File: src/rtl/uart_word_assembler.sv
// uart_word_assembler: pairs received UART bytes into 16-bit display words.
// The first good byte is the high byte and the next good byte is the low byte.
// Any byte with a parity or framing error forces ERR_WORD onto the display.
// A stalled high byte is dropped after TIMEOUT_CYCLES idle cycles.
module uart_word_assembler #(
  parameter logic [15:0] BLANK_WORD     = 16'hCCCC,
  parameter logic [15:0] ERR_WORD       = 16'hEEEE,
  parameter int          TIMEOUT_CYCLES = 1000
) (
  input  logic        clk,
  input  logic        reset,
  input  logic [7:0]  rx_data,
  input  logic        rx_valid,
  input  logic        rx_perror,
  input  logic        rx_ferror,
  output logic [15:0] word,
  output logic        word_valid,
  output logic        err,
  output logic [7:0]  frame_cnt
);

  // Last counter value before the pending high byte is abandoned.
  localparam logic [15:0] TMO_LAST = 16'(TIMEOUT_CYCLES - 1);

  typedef enum logic [1:0] {
    S_HI  = 2'd0,
    S_LO  = 2'd1,
    S_ERR = 2'd2
  } state_t;

  state_t      state_q, state_d;
  logic [7:0]  hi_q, hi_d;
  logic [15:0] tmo_q, tmo_d;
  logic [15:0] word_q, word_d;
  logic        wv_q, wv_d;
  logic        err_q, err_d;
  logic [7:0]  cnt_q, cnt_d;

  logic good_byte, bad_byte, tmo_hit;

  // The error flags only mean something while the strobe is high.
  assign good_byte = rx_valid & ~rx_perror & ~rx_ferror;
  assign bad_byte  = rx_valid & (rx_perror | rx_ferror);
  assign tmo_hit   = (tmo_q == TMO_LAST);

  // State register.
  always_ff @(posedge clk) begin
    if (!reset) state_q <= S_HI;
    else        state_q <= state_d;
  end

  // Next-state logic. A byte always beats a timeout that expires in the same cycle.
  always_comb begin
    state_d = state_q;
    case (state_q)
      S_HI, S_ERR: begin
        if (bad_byte)       state_d = S_ERR;
        else if (good_byte) state_d = S_LO;
      end
      S_LO: begin
        if (bad_byte)       state_d = S_ERR;
        else if (good_byte) state_d = S_HI;
        else if (tmo_hit)   state_d = S_HI;
      end
      default: state_d = S_HI;
    endcase
  end

  // Output and datapath next values. By default the display holds its value and no pulse is made.
  always_comb begin
    hi_d   = hi_q;
    tmo_d  = 16'd0;
    word_d = word_q;
    wv_d   = 1'b0;
    err_d  = err_q;
    cnt_d  = cnt_q;
    if (bad_byte) begin
      // Show the error word and throw away any half-built word.
      word_d = ERR_WORD;
      err_d  = 1'b1;
      wv_d   = 1'b1;
      hi_d   = 8'd0;
    end else if (good_byte) begin
      if (state_q == S_LO) begin
        word_d = {hi_q, rx_data};
        wv_d   = 1'b1;
        err_d  = 1'b0;
        cnt_d  = cnt_q + 8'd1;
      end else begin
        hi_d = rx_data;
      end
    end else if (state_q == S_LO) begin
      if (tmo_hit) hi_d = 8'd0;
      else         tmo_d = tmo_q + 16'd1;
    end
  end

  // Datapath and output registers. All outputs come straight from flops.
  always_ff @(posedge clk) begin
    if (!reset) begin
      hi_q   <= 8'd0;
      tmo_q  <= 16'd0;
      word_q <= BLANK_WORD;
      wv_q   <= 1'b0;
      err_q  <= 1'b0;
      cnt_q  <= 8'd0;
    end else begin
      hi_q   <= hi_d;
      tmo_q  <= tmo_d;
      word_q <= word_d;
      wv_q   <= wv_d;
      err_q  <= err_d;
      cnt_q  <= cnt_d;
    end
  end

  assign word       = word_q;
  assign word_valid = wv_q;
  assign err        = err_q;
  assign frame_cnt  = cnt_q;

endmodule

File: config.mk
export PLATFORM = asap7
export DESIGN_NAME = uart_word_assembler
export DESIGN_NICKNAME = d
export VERILOG_FILES = /design/src/rtl/uart_word_assembler.sv
export SDC_FILE = /design/constraint.sdc
export NUM_CORES = 1
export LEC_CHECK = 0
export BUFFER_PORTS_ARGS = -buffer_cell BUFx2_ASAP7_75t_R
export CAP_MARGIN = 20
export CORE_MARGIN = 1
export CORE_UTILIZATION = 61
export CORNER = TC
export CTS_CLUSTER_DIAMETER = 5
export DETAILED_ROUTE_END_ITERATION = 8
export PLACE_DENSITY = 0.88
export SYNTH_ARGS = -nofsm -noshare
export SYNTH_HDL_FRONTEND = slang
export SYNTH_SLANG_ARGS = --single-unit
File: constraint.sdc
# times in ps, capacitances in fF
create_clock -name clk -period 440 [get_ports clk]
set_input_delay 44 -clock clk [delete_from_list [all_inputs] [get_ports clk]]
set_output_delay 44 -clock clk [all_outputs]
set_load 3 [all_outputs]
# Word level (Yosys, flattened, before mapping)
# Index checks and enable logic that the tools add are counted.
# Widths: inputs -> output; s select.
# word_totals
ff_bits	52
inputBits	13
output_inout_bits	26
wordCells	57
# op_classes
n_addsub	2
n_eq_ne	6
n_mux	19
n_bitwise	9
reduce_logical	13
# op_table
cell	n
$mux 14	3
$mux 8	4
$add 16x1->16 const B	1
$eq 16x10->1 const B	1
$mux 2	5
$add 8x1->8 const B	1
$reduce_bool 2->1	4
$mux 1	6
$reduce_and 2->1	3
$reduce_and 3->1	2
$not 1->1	5
$reduce_or 5->1	1
$ne 4x4->1 const B	1
$pmux 2 s2	1
$reduce_or 2->1	2
$and 1x1->1	3
$ne 3x3->1 const B	1
$eq 2x1->1 const B	1
$eq 2x2->1 const B	1
$logic_not 2->1	1
$ne 2x2->1 const B	1
$or 1x1->1	1

# Depth between registers and ports, before layout
# Gate-level depths: netlist of run 1.
# logic_depth
word_depth	6
depth_mapped	7
mapped_depth_nobuf	4

# Least setup slack after synthesis of run 1
# Ideal clock, no wire load.
# synth_timing
path_type	register -> register
start	reg tmo_q[3]
end	reg tmo_q[15]
setup_time_ps	5.1
arrival_time_ps	257.5
required_ps	434.9
setup_slack_ps	177.4
stages_incl_launch_ff	6
n_path_buf	1
synth_period_minus_slack_ps	262.6
path_cell_list	DFFHQNx1 OR5x1 BUFx6f OR4x2 OR5x1 AND3x2
# synth_via
elab_chain_cells	2
word_cells_on_any_way	3
cone_classes	1 x add/sub; 1 x eq/ne; 1 x reduce/logical
# synth_rtl
item	line	source
from (decl)	33	logic [15:0] tmo_q, tmo_d;
from (signal assigned)	109	tmo_q <= tmo_d;
parallel branches: the longest is 2 deep, another holds $add 16x1->16	-	
# Several ways; the timed one is not identified.
# A chain may end at the register's enable or synchronous reset.

# Final worst setup path of run 1
# layout_timing
start	reg state_q[1]
end	reg word_q[4], in the netlist word[4]
# layout_via
elab_chain_cells	2
# layout_rtl
item	line	source
from (decl)	31	state_t state_q, state_d;
from (signal assigned)	49	else state_q <= state_d;
$eq 2x1->1	84	if (state_q == S_LO) begin
$reduce_and 2->1 (no line)	-	
to (signal assigned)	110	word_q <= word_d;
to (decl)	34	logic [15:0] word_q, word_d;
# No other way between the ends.

==> results of run 1 <==
==> metal layers <==
| metal | track usage, % | share of wire (%) | vias up |
|---|---|---|---|
| M7 | 0 | 0 | - |
| M6 | 0 | 0 | 0 |
| M5 | 2.88 | 4.7 | 0 |
| M4 | 2.39 | 8.8 | 30 |
| M3 | 13.8 | 47 | 119 |
| M2 | 16.2 | 39 | 1146 |
| M1 | - | - | 961 |
==> sequential cells by signal (all words and copies together), names as in the netlist <==
signal,cells
tmo_q,16
state_q,2
word,16
word_valid,1
err,1
hi_q,8
frame_cnt,8
==> cells by family (layout without fill, tap and decap cells) <==
family	count (synthesis)	after routing	share of synthesized area [%]
AND/OR/NAND/NOR	116	116	30.9
flip-flops	52	52	43.9
AO/OA/AOI/OAI	49	49	16.4
buffers and inverters	48	80	7.42
XOR/XNOR	3	3	1.39
==> layout by cell type, fill, tap and decap left out, types with 10 or more instances in the layout <==
cell type and n:
OR2x2 10, INVx1 34, NOR2x1 12, NAND2x1 29, AND2x2 17, AND3x1 14
AO21x1 14, DFFHQNx1 52, BUFx2 43
==> power breakdown <==
part / switching [mW] / internal, mW / leakage (nW)
clock: 0.0425 / 0.0137 / 0.495
sequential: 0.00175 / 0.141 / 11.4
combinational: 0.00994 / 0.00759 / 23.0
total: 0.0542 / 0.162 / 34.9
==> worst min-delay path by stage <==
stage                                         start                   endpoint  slack (ps)  depth (start not counted)
after floorplan           frame_cnt[4]$_SDFFE_PN0P_  frame_cnt[4]$_SDFFE_PN0P_          57                          1
after global placement    frame_cnt[4]$_SDFFE_PN0P_  frame_cnt[4]$_SDFFE_PN0P_          59                          1
after detailed placement  frame_cnt[4]$_SDFFE_PN0P_  frame_cnt[4]$_SDFFE_PN0P_          60                          1
after CTS                                rx_data[0]       word[0]$_SDFFE_PP0P_          12                          2
after global routing                     rx_data[0]       word[0]$_SDFFE_PP0P_          10                          2
final                                    rx_data[0]       word[0]$_SDFFE_PP0P_          13                          2
==> through the flow <==
step | setup WS (ps) | total power, mW | util (%) | cells
2_1_floorplan | 177 | 0.162 | - | 268
3_3_place_gp | 150 | 0.166 | 69.8 | 347
3_5_place_dp | 147 | 0.167 | 69.8 | 347
4_1_cts | 148 | 0.218 | 70.7 | 354
5_1_grt | 141 | 0.222 | 70.7 | 354
6_report | 150 | 0.216 | 70.7 | 354
==> critical path, cell delays in order, from the launching register on <==
cell and delay (ps):
DFFHQNx1 87, INVx2 25, OR4x1 97, OR2x2 46
OA211x2 36
==> layout make-up <==
class / instances / area [sq um]
timing repair buffer: 38 / 2.77
clock inverter: 2 / 0.146
multi-input combinational: 168 / 16.8
sequential: 52 / 15.2
fill: 271 / 15.9
tap: 54 / 1.57
inverter: 35 / 1.55
clock buffer: 5 / 0.365
==> impl_results.md, run 1 <==
* # Max-Cap Violations at 0
* CTS buffer count at 5
* Antenna Nets Post-Route at 0
* Hpwl dp at 380 um
* Ys flop type: DFFHQNx1
* Vias in the first global route at 2086
* M3 WL at 242 um
* FF-to-FF End: word[4]$_SDFFE_PP0P_
* Share of layout cells above drive strength 1 at 34.3%
* # hold bufs at CTS at 0
* Skew final at 6.33 ps
* Syn avg cell area at 0.129 sq um
* #FFs+latches synth at 52
* Area of placed instances at 37.9 sq um
* Pins Over Slew Limit at 0
* CP Capture Type: flip-flop
* Total track usage at 7.22%
* Core area at 54.3 sq um
* Syn_nets at 281
* H-Tree Depth at 2
* Peak supply drop at 1520 uV
* Slew HR at 48.8%
* Pin count of the biggest net entering global routing at 19
* Synthesized cell area at 34.6 sq um
* Design area at 38.4 sq um
* Worst EP arrival at 349 ps
* First-pass DRT Iterations at 4
* Worst setup path end: word[4]$_SDFFE_PP0P_
* Final net count at 313
* R2R cell count at 4
* Data required time of the worst path at 499 ps
* Async SR Flop Fraction at 0%
* Ys Warns at 1
* Hold slack at 13.0 ps
* Longest Clk Path Bufs at 2
* Row cnt at 27
* Seq/Total Area, Yosys at 43.9%
* Inserted Diodes at 0
* CTS tree: done
* Unrepaired setup endpoints after global routing: false
* CTS root buffer: BUFx2
* DRT M2 WL at 201 um
* Total gr overflow at 0
* Setup CP Type: reg -> reg
* DIE AREA at 90.8 sq um
* Chip Height at 9.53 um
* Worst-Margin Slew at 164 ps
* Post-synth top cells: DFFHQNx1, INVx1, NAND2x1
* Setup crit start: state_q[1]$_SDFFE_PN0P_
* Worst-path maximum fanout at 18
* Die Width at 9.53 um
* Post-CTS Setup Inserts at 0
* Cells after synthesis at 268
* Routed via count at 2256
* Initial core utilization at 63.6%
* Fmax at 3450 MHz
* Iteration-0 DRC Markers at 43
* DR vias/cell at 6.37
* Netlist cell types at 29
* Worst hold path type: in -> reg
* Setup TNS at 0 ps
* Area contributors post-synth: DFFHQNx1, NAND2x1, AND2x2
* I/O Pins at 39
* Final Routed Wirelength at 513 um
* Final Hold Viols at 0
* Post-CTS resize count at 0
* Count leader, synth: DFFHQNx1
* Worst-Skew Late Latency at 57 ps
* Biggest area consumer among synthesized cells: DFFHQNx1
* Final setup viols at 0
* Worst reg2reg startpoint: state_q[1]$_SDFFE_PN0P_
* DR WL M4 at 45 um
* Residual DRC at 0
* Clock-pin slew on the worst setup and hold paths at 45 ps
* WL per Instance at 1.45 um
* CP startpoint kind: flip-flop
* Num Clock Sinks at 52
* Final period utilization at 65.9%
* Status: complete, no violations
* P_leak at 34.9 nW
* Fin crit period at 290 ps
* RePlAce Congestion at 0.511
* Area Growth Syn to Fin at 11.1%
* IO buf count at 38
* First-pass GRT wire length at 857 um
* R2r setup slk at 150 ps
* Top cell type's share of synthesized area at 43.9%
* Power Density at 5640 nW/um^2
(Power assumes the default switching activity.)
==> run 2, diff against run 1 <==
--- a/config.mk
+++ b/config.mk
@@ -5,14 +5,15 @@
 export SDC_FILE = /design/constraint.sdc
 export NUM_CORES = 1
 export LEC_CHECK = 0
+export ABC_AREA = 1
 export BUFFER_PORTS_ARGS = -buffer_cell BUFx2_ASAP7_75t_R
 export CAP_MARGIN = 20
 export CORE_MARGIN = 1
-export CORE_UTILIZATION = 61
+export CORE_UTILIZATION = 57
 export CORNER = TC
 export CTS_CLUSTER_DIAMETER = 5
 export DETAILED_ROUTE_END_ITERATION = 8
-export PLACE_DENSITY = 0.88
+export PLACE_DENSITY = 0.83
 export SYNTH_ARGS = -nofsm -noshare
 export SYNTH_HDL_FRONTEND = slang
 export SYNTH_SLANG_ARGS = --single-unit
==> constraint.sdc (replaced) <==
# times in ps, capacitances in fF
create_clock -name clk -period 300 [get_ports clk]
set_input_delay 30 -clock clk [delete_from_list [all_inputs] [get_ports clk]]
set_output_delay 30 -clock clk [all_outputs]
set_load 3 [all_outputs]
==> run 2 against run 1 <==
Against the previous run: sequential share of layout area fell by 3.4 points; non-clock buffer count rose by 11; critical path depth rose by 5; clock power rose by 100%; final cell count rose by 12%; register-to-register slack got worse by 130 ps; largest cell class unchanged; synthesized cell count rose by 8.2%.
==> impl_results.md, run 2 <==
* Final Hold Viols at 0 (unchanged)
* First-pass GRT wire length at 956 um (was 857 um)
* M3 WL at 248 um (was 242 um)
* Setup crit start: tmo_q[0]$_SDFF_PP0_ (was state_q[1]$_SDFFE_PN0P_)
* DIE AREA at 100 sq um (was 90.8 sq um)
* Slew HR at 64.9% (was 48.8%)
* Pin count of the biggest net entering global routing at 17 (was 19)
* CP startpoint kind: flip-flop (unchanged)
* Post-synth top cells: INVx1, DFFHQNx1, NOR2x1 (was DFFHQNx1, INVx1, NAND2x1)
* Total track usage at 7.28% (was 7.22%)
* Syn avg cell area at 0.126 sq um (was 0.129 sq um)
* Simple-gate share of the synthesized area at 29.3% (was 30.9%)
* Hpwl dp at 426 um (was 380 um)
* Main combinational cell family by area after synthesis: simple AND/OR/NAND/NOR gates (unchanged)
* Post-place setup slack at 8.59 ps (was 147 ps)
* RePlAce Congestion at 0.558 (was 0.511)
* Data required time of the worst path at 343 ps (was 499 ps)
* First-pass DRT Iterations at 4 (unchanged)
* Pins Over Slew Limit at 0 (unchanged)
* Hold-critical path depth at 3 (was 2)
* Area Growth Syn to Fin at 15.0% (was 11.1%)
* Top cell type's share of synthesized area at 41.5% (was 43.9%)
* Final setup viols at 0 (unchanged)
* Initial core utilization at 58.9% (was 63.6%)
* Num Clock Sinks at 52 (unchanged)
* Syn_nets at 303 (was 281)
* Final net count at 351 (was 313)
* Top sig layer: M5 (unchanged)
* Status: complete, no violations (unchanged)
* Ys Warns at 1 (unchanged)
* H-Tree Depth at 2 (unchanged)
* #FFs+latches synth at 52 (unchanged)
* Fin crit period at 283 ps (was 290 ps)
* Clock-pin slew on the worst setup and hold paths at 44 ps (was 45 ps)
* Biggest area consumer among synthesized cells: DFFHQNx1 (unchanged)
* DRT M2 WL at 237 um (was 201 um)
* Chip Height at 10.0 um (was 9.53 um)
* P_leak at 36.4 nW (was 34.9 nW)
* Die Width at 10.0 um (was 9.53 um)
* Worst-Skew Late Latency at 58 ps (was 57 ps)
* Fmax at 3530 MHz (was 3450 MHz)
* Worst reg2reg startpoint: tmo_q[0]$_SDFF_PP0_ (was state_q[1]$_SDFFE_PN0P_)
* Commonest non-fill, non-tap cells in the layout: INVx1, DFFHQNx1, BUFx2, NOR2x1, NAND2x1 (was DFFHQNx1, BUFx2, INVx1, NAND2x1, AND2x2)
* Async SR Flop Fraction at 0% (unchanged)
* Post-synthesis adder-cell area fraction at 0% (unchanged)
* Vias in the first global route at 2297 (was 2086)
* R2R cell count at 9 (was 4)
* WL per Instance at 1.40 um (was 1.45 um)
* DR vias/cell at 5.80 (was 6.37)
* Routed via count at 2304 (was 2256)
* Residual DRC at 0 (unchanged)
* Skew final at 6.26 ps (was 6.33 ps)
* Total gr overflow at 0 (unchanged)
* IO buf count at 38 (unchanged)
* Inserted Diodes at 0 (unchanged)
* Area share of xor/xnor cells in the synthesized design at 4.38% (was 1.39%)
* DR WL M4 at 49 um (was 45 um)
* Longest Clk Path Bufs at 2 (unchanged)
* CTS buffer count at 5 (unchanged)
* Netlist cell types at 25 (was 29)
* Seq/Total Area, Yosys at 41.5% (was 43.9%)
* Iteration-0 DRC Markers at 48 (was 43)
* Setup CP Type: reg -> reg (unchanged)
* CTS root buffer: BUFx2 (unchanged)
* Final Routed Wirelength at 557 um (was 513 um)
* Compound-Gate Fraction of Synth Area at 15.7% (was 16.4%)
* Power Density at 8500 nW/um^2 (was 5640 nW/um^2)
* R2r setup slk at 17 ps (was 150 ps)
* Peak supply drop at 3300 uV (was 1520 uV)
* Antenna Nets Post-Route at 0 (unchanged)
* FF-to-FF End: tmo_q[12]$_SDFF_PP0_ (was word[4]$_SDFFE_PP0P_)
* Row cnt at 29 (was 27)
* Ys flop type: DFFHQNx1 (unchanged)
* Unrepaired setup endpoints after global routing: false (unchanged)
* Final Core Density at 67.7% (was 70.7%)
* Commonest non-fill, non-tap cell in the layout: INVx1 (was DFFHQNx1)
* CP Capture Type: flip-flop (unchanged)
* Setup TNS at 0 ps (unchanged)
* Worst-Margin Slew at 112 ps (was 164 ps)
* # Max-Cap Violations at 0 (unchanged)
* Area contributors post-synth: DFFHQNx1, NOR2x1, INVx1 (was DFFHQNx1, NAND2x1, AND2x2)
* Share of layout cells above drive strength 1 at 28.9% (was 34.3%)
* Setup WS post-layout at 16.7 ps (was 150 ps)
* Beginning of the worst hold path: rx_data[4] (was rx_data[0])
* Worst hold path type: in -> reg (unchanged)
* Core area at 62.2 sq um (was 54.3 sq um)
* CTS tree: done (unchanged)
* Cells after synthesis at 290 (was 268)
* Count leader, synth: INVx1 (was DFFHQNx1)
* I/O Pins at 39 (unchanged)
* Synthesized cell area at 36.6 sq um (was 34.6 sq um)
* Worst-path maximum fanout at 5 (was 18)
* Hold endpoint: word[4]$_SDFFE_PP0P_ (was word[0]$_SDFFE_PP0P_)
* Final period utilization at 94.4% (was 65.9%)
* Worst EP arrival at 327 ps (was 349 ps)
[run 2: cell count changes after synthesis, sizes merged, moves of 8 or more]
cell   change
NOR2      +31
INV       +22
NAND3      +8
OR2        -9
OR4       -11
OA211      -8
NAND2      -8
AND3       -8
[run 2: area by class of cell]
type / instances / area (sq um)
fill: 321 / 20.1
multi-input combinational: 173 / 18.1
sequential: 52 / 15.2
timing repair buffer: 49 / 3.70
inverter: 57 / 2.51
tap: 58 / 1.69
clock buffer: 8 / 0.889
[run 2: stage by stage]
step / hold WS [ps] / instances / power [mW] / cell area, sq um
after detailed placement: 53.2 / 386 / 0.252 / 40.9
after floorplan: 51.4 / 290 / 0.244 / 36.6
final: 5.48 / 397 / 0.357 / 42.1
after global placement: 52.6 / 386 / 0.252 / 40.9
after CTS: 2.07 / 395 / 0.359 / 41.8
after global routing: 1.29 / 397 / 0.367 / 42.1
[run 2: where the power goes]
part / total (mW) / internal, mW / switching [mW]
Clock: 0.115 / 0.0510 / 0.0636
Sequential: 0.208 / 0.207 / 0.00155
Combinational: 0.0345 / 0.0150 / 0.0195
[run 2: cell families (layout without fill, tap and decap cells)]
kind of cell / Yosys count / after routing
flip-flops: 52 / 52
AO/OA/AOI/OAI: 54 / 54
buffers and inverters: 65 / 114
AND/OR/NAND/NOR: 109 / 109
XOR/XNOR: 10 / 10
[run 2: metal layers]
| metal | vias up | track usage [%] |
|---|---|---|
| M4 | 25 | 3.14 |
| M7 | - | 0 |
| M2 | 1188 | 16.4 |
| M1 | 994 | - |
| M5 | 0 | 2.72 |
| M6 | 0 | 0 |
| M3 | 97 | 13.5 |
[run 2: repair_timing]
action,CTS,global route
endpoints found under the setup margin,0,2
endpoints found under the hold margin,4,1
setup buffers,0,1
gates resized for setup,0,1
hold buffers,1,1
[run 2: worst max-delay path, stage by stage (launching register included)]
cell and delay [ps]:
DFFHQNx1 69, NOR2x2 22, NAND2x1 21, INVx2 16, NAND2x1 26, NOR2x2 26, NAND2x1 25, NOR2x1 20
XOR2x2 31, NOR2x1 10
[run 2: how the worst max path moves through the flow]
stage                                end  slack [ps]
global placement    tmo_q[12]$_SDFF_PP0_          16
CTS                 tmo_q[12]$_SDFF_PP0_           3
floorplan           tmo_q[15]$_SDFF_PP0_          18
finish              tmo_q[12]$_SDFF_PP0_          17
detailed placement  tmo_q[12]$_SDFF_PP0_           9
global route        tmo_q[12]$_SDFF_PP0_           3
==> run 3, diff against run 2 <==
==> constraint.sdc (replaced) <==
# times in ps, capacitances in fF
create_clock -name clk -period 270 [get_ports clk]
set_input_delay 27 -clock clk [delete_from_list [all_inputs] [get_ports clk]]
set_output_delay 27 -clock clk [all_outputs]
set_load 3 [all_outputs]
==> run 3 against run 2 <==
Against the previous run: count of clock-buffer cells in the layout unchanged; via count rose by 1.8%; sequential power is 11% higher; highest routed layer unchanged.
==> impl_results.md, run 3 (synthesis results as in run 2) <==
* Final Routed Wirelength at 557 um (unchanged)
* Worst EP arrival at 299 ps (was 327 ps)
* Post-place setup slack at -4.38 ps (was 8.59 ps)
* Routed via count at 2346 (was 2304)
* H-Tree Depth at 2 (unchanged)
* Setup CP Type: reg -> reg (unchanged)
* Total gr overflow at 0 (unchanged)
* Final net count at 359 (was 351)
* Residual DRC at 0 (unchanged)
* Data required time of the worst path at 311 ps (was 343 ps)
* P_leak at 37.6 nW (was 36.4 nW)
* Commonest non-fill, non-tap cell in the layout: INVx1 (unchanged)
* Clock-pin slew on the worst setup and hold paths at 45 ps (was 44 ps)
* # Max-Cap Violations at 0 (unchanged)
* WL per Instance at 1.38 um (was 1.40 um)
* Area Growth Syn to Fin at 16.7% (was 15.0%)
* Inserted Diodes at 0 (unchanged)
* Worst hold path type: in -> reg (unchanged)
* Final setup viols at 0 (unchanged)
* Iteration-0 DRC Markers at 58 (was 48)
* CP Capture Type: flip-flop (unchanged)
* Antenna Nets Post-Route at 0 (unchanged)
* Longest Clk Path Bufs at 2 (unchanged)
* DR vias/cell at 5.79 (was 5.80)
* Worst-Margin Slew at 73.5 ps (was 112 ps)
* DR WL M4 at 43 um (was 49 um)
* M3 WL at 252 um (was 248 um)
* Setup WS post-layout at 12.2 ps (was 16.7 ps)
* IO buf count at 38 (unchanged)
* Fmax at 3880 MHz (was 3530 MHz)
* CTS buffer count at 5 (unchanged)
* CTS root buffer: BUFx2 (unchanged)
* Fin crit period at 258 ps (was 283 ps)
* Final Core Density at 68.7% (was 67.7%)
* Final Hold Viols at 0 (unchanged)
* Num Clock Sinks at 52 (unchanged)
* First-pass GRT wire length at 953 um (was 956 um)
* Die Width at 10.0 um (unchanged)
* Total track usage at 7.29% (was 7.28%)
* DIE AREA at 100 sq um (unchanged)
* Row cnt at 29 (unchanged)
* Non-Filler Instances at 405 (was 397)
* Hpwl dp at 436 um (was 426 um)
* Pins Over Slew Limit at 0 (unchanged)
* CP startpoint kind: flip-flop (unchanged)
* I/O Pins at 39 (unchanged)
* Initial core utilization at 58.9% (unchanged)
* Worst-path maximum fanout at 16 (was 5)
* Post-placement cell count at 393 (was 386)
* Slew HR at 77.0% (was 64.9%)
* Skew final at 6.12 ps (was 6.26 ps)
* CTS tree: done (unchanged)
* Commonest non-fill, non-tap cells in the layout: INVx1, DFFHQNx1, BUFx2, NOR2x1 (was INVx1, DFFHQNx1, BUFx2, NOR2x1, NAND2x1)
* Vias in the first global route at 2323 (was 2297)
* Final period utilization at 95.5% (was 94.4%)
* Power Density at 8720 nW/um^2 (was 8500 nW/um^2)
* Core area at 62.2 sq um (unchanged)
* Pin count of the biggest net entering global routing at 17 (unchanged)
* Worst-Skew Late Latency at 57 ps (was 58 ps)
* Peak supply drop at 3130 uV (was 3300 uV)
* Share of layout cells above drive strength 1 at 31.4% (was 28.9%)
* Total power at 0.372 mW (was 0.357 mW)
* First-pass DRT Iterations at 4 (unchanged)
* Status: complete, no violations (unchanged)
* RePlAce Congestion at 0.518 (was 0.558)
* Hold slack at 2.40 ps (was 5.48 ps)
* DRT M2 WL at 235 um (was 237 um)
* Chip Height at 10.0 um (unchanged)
## run 3: where the power goes
group / internal, mW / switching (mW) / leakage, nW / total, mW
registers: 0.230 / 0.00162 / 11.4 / 0.231
clock network: 0.0329 / 0.0679 / 0.614 / 0.101
logic: 0.0180 / 0.0221 / 25.6 / 0.0401
## run 3: per-layer routing
metal / vias to the layer above / share of wire, % / track usage, %
M2: 1228 / 42 / 15.9
M7: - / 0 / 0
M1: 1010 / - / -
M6: 0 / 0 / 0
M4: 24 / 7.7 / 2.82
M5: 0 / 4.7 / 3.28
M3: 84 / 45 / 13.7
## run 3: timing repair
action                     CTS  global route
pin swaps                    0             0
resized for setup            1             2
setup buffers                1             1
hold buffers                 1             1
hold endpoints to repair     6             1
setup endpoints to repair    1            13
## run 3: per-stage QoR
step | setup TNS [ps] | cell area, sq um
after floorplan | -58.0 | 36.8
after global placement | 0 | 41.6
after detailed placement | -4.38 | 41.6
after CTS | 0 | 42.5
after global routing | -0.352 | 42.7
final | 0 | 42.7
## run 3: path summary, 6_finish.rpt
kind                               from  slack (ps)  depth (start not counted)                     to
setup / recovery    tmo_q[6]$_SDFF_PP0_          12                          6    tmo_q[2]$_SDFF_PP0_
hold / removal               rx_data[4]           2                          3   word[4]$_SDFFE_PP0P_
setup reg to reg    tmo_q[6]$_SDFF_PP0_          12                          6    tmo_q[2]$_SDFF_PP0_
hold reg to reg   word[12]$_SDFFE_PP0P_          51                          1  word[12]$_SDFFE_PP0P_
## run 3: layout make-up
cell class | instances | area (sq um)
Tap cell | 58 | 1.69
Clock buffer | 8 | 0.627
Sequential cell | 52 | 15.2
Timing Repair Buffer | 57 | 4.40
Multi-Input combinational cell | 173 | 18.3
Inverter | 57 | 2.51
Fill cell | 323 | 19.4
## run 3: critical path, stage by stage, from the launching register on
cell and delay [ps]:
DFFHQNx1 69, NOR2x1 23, AND2x2 32, NAND3x1 20, OAI21x1 20, OR2x4 57, NOR3x1 19
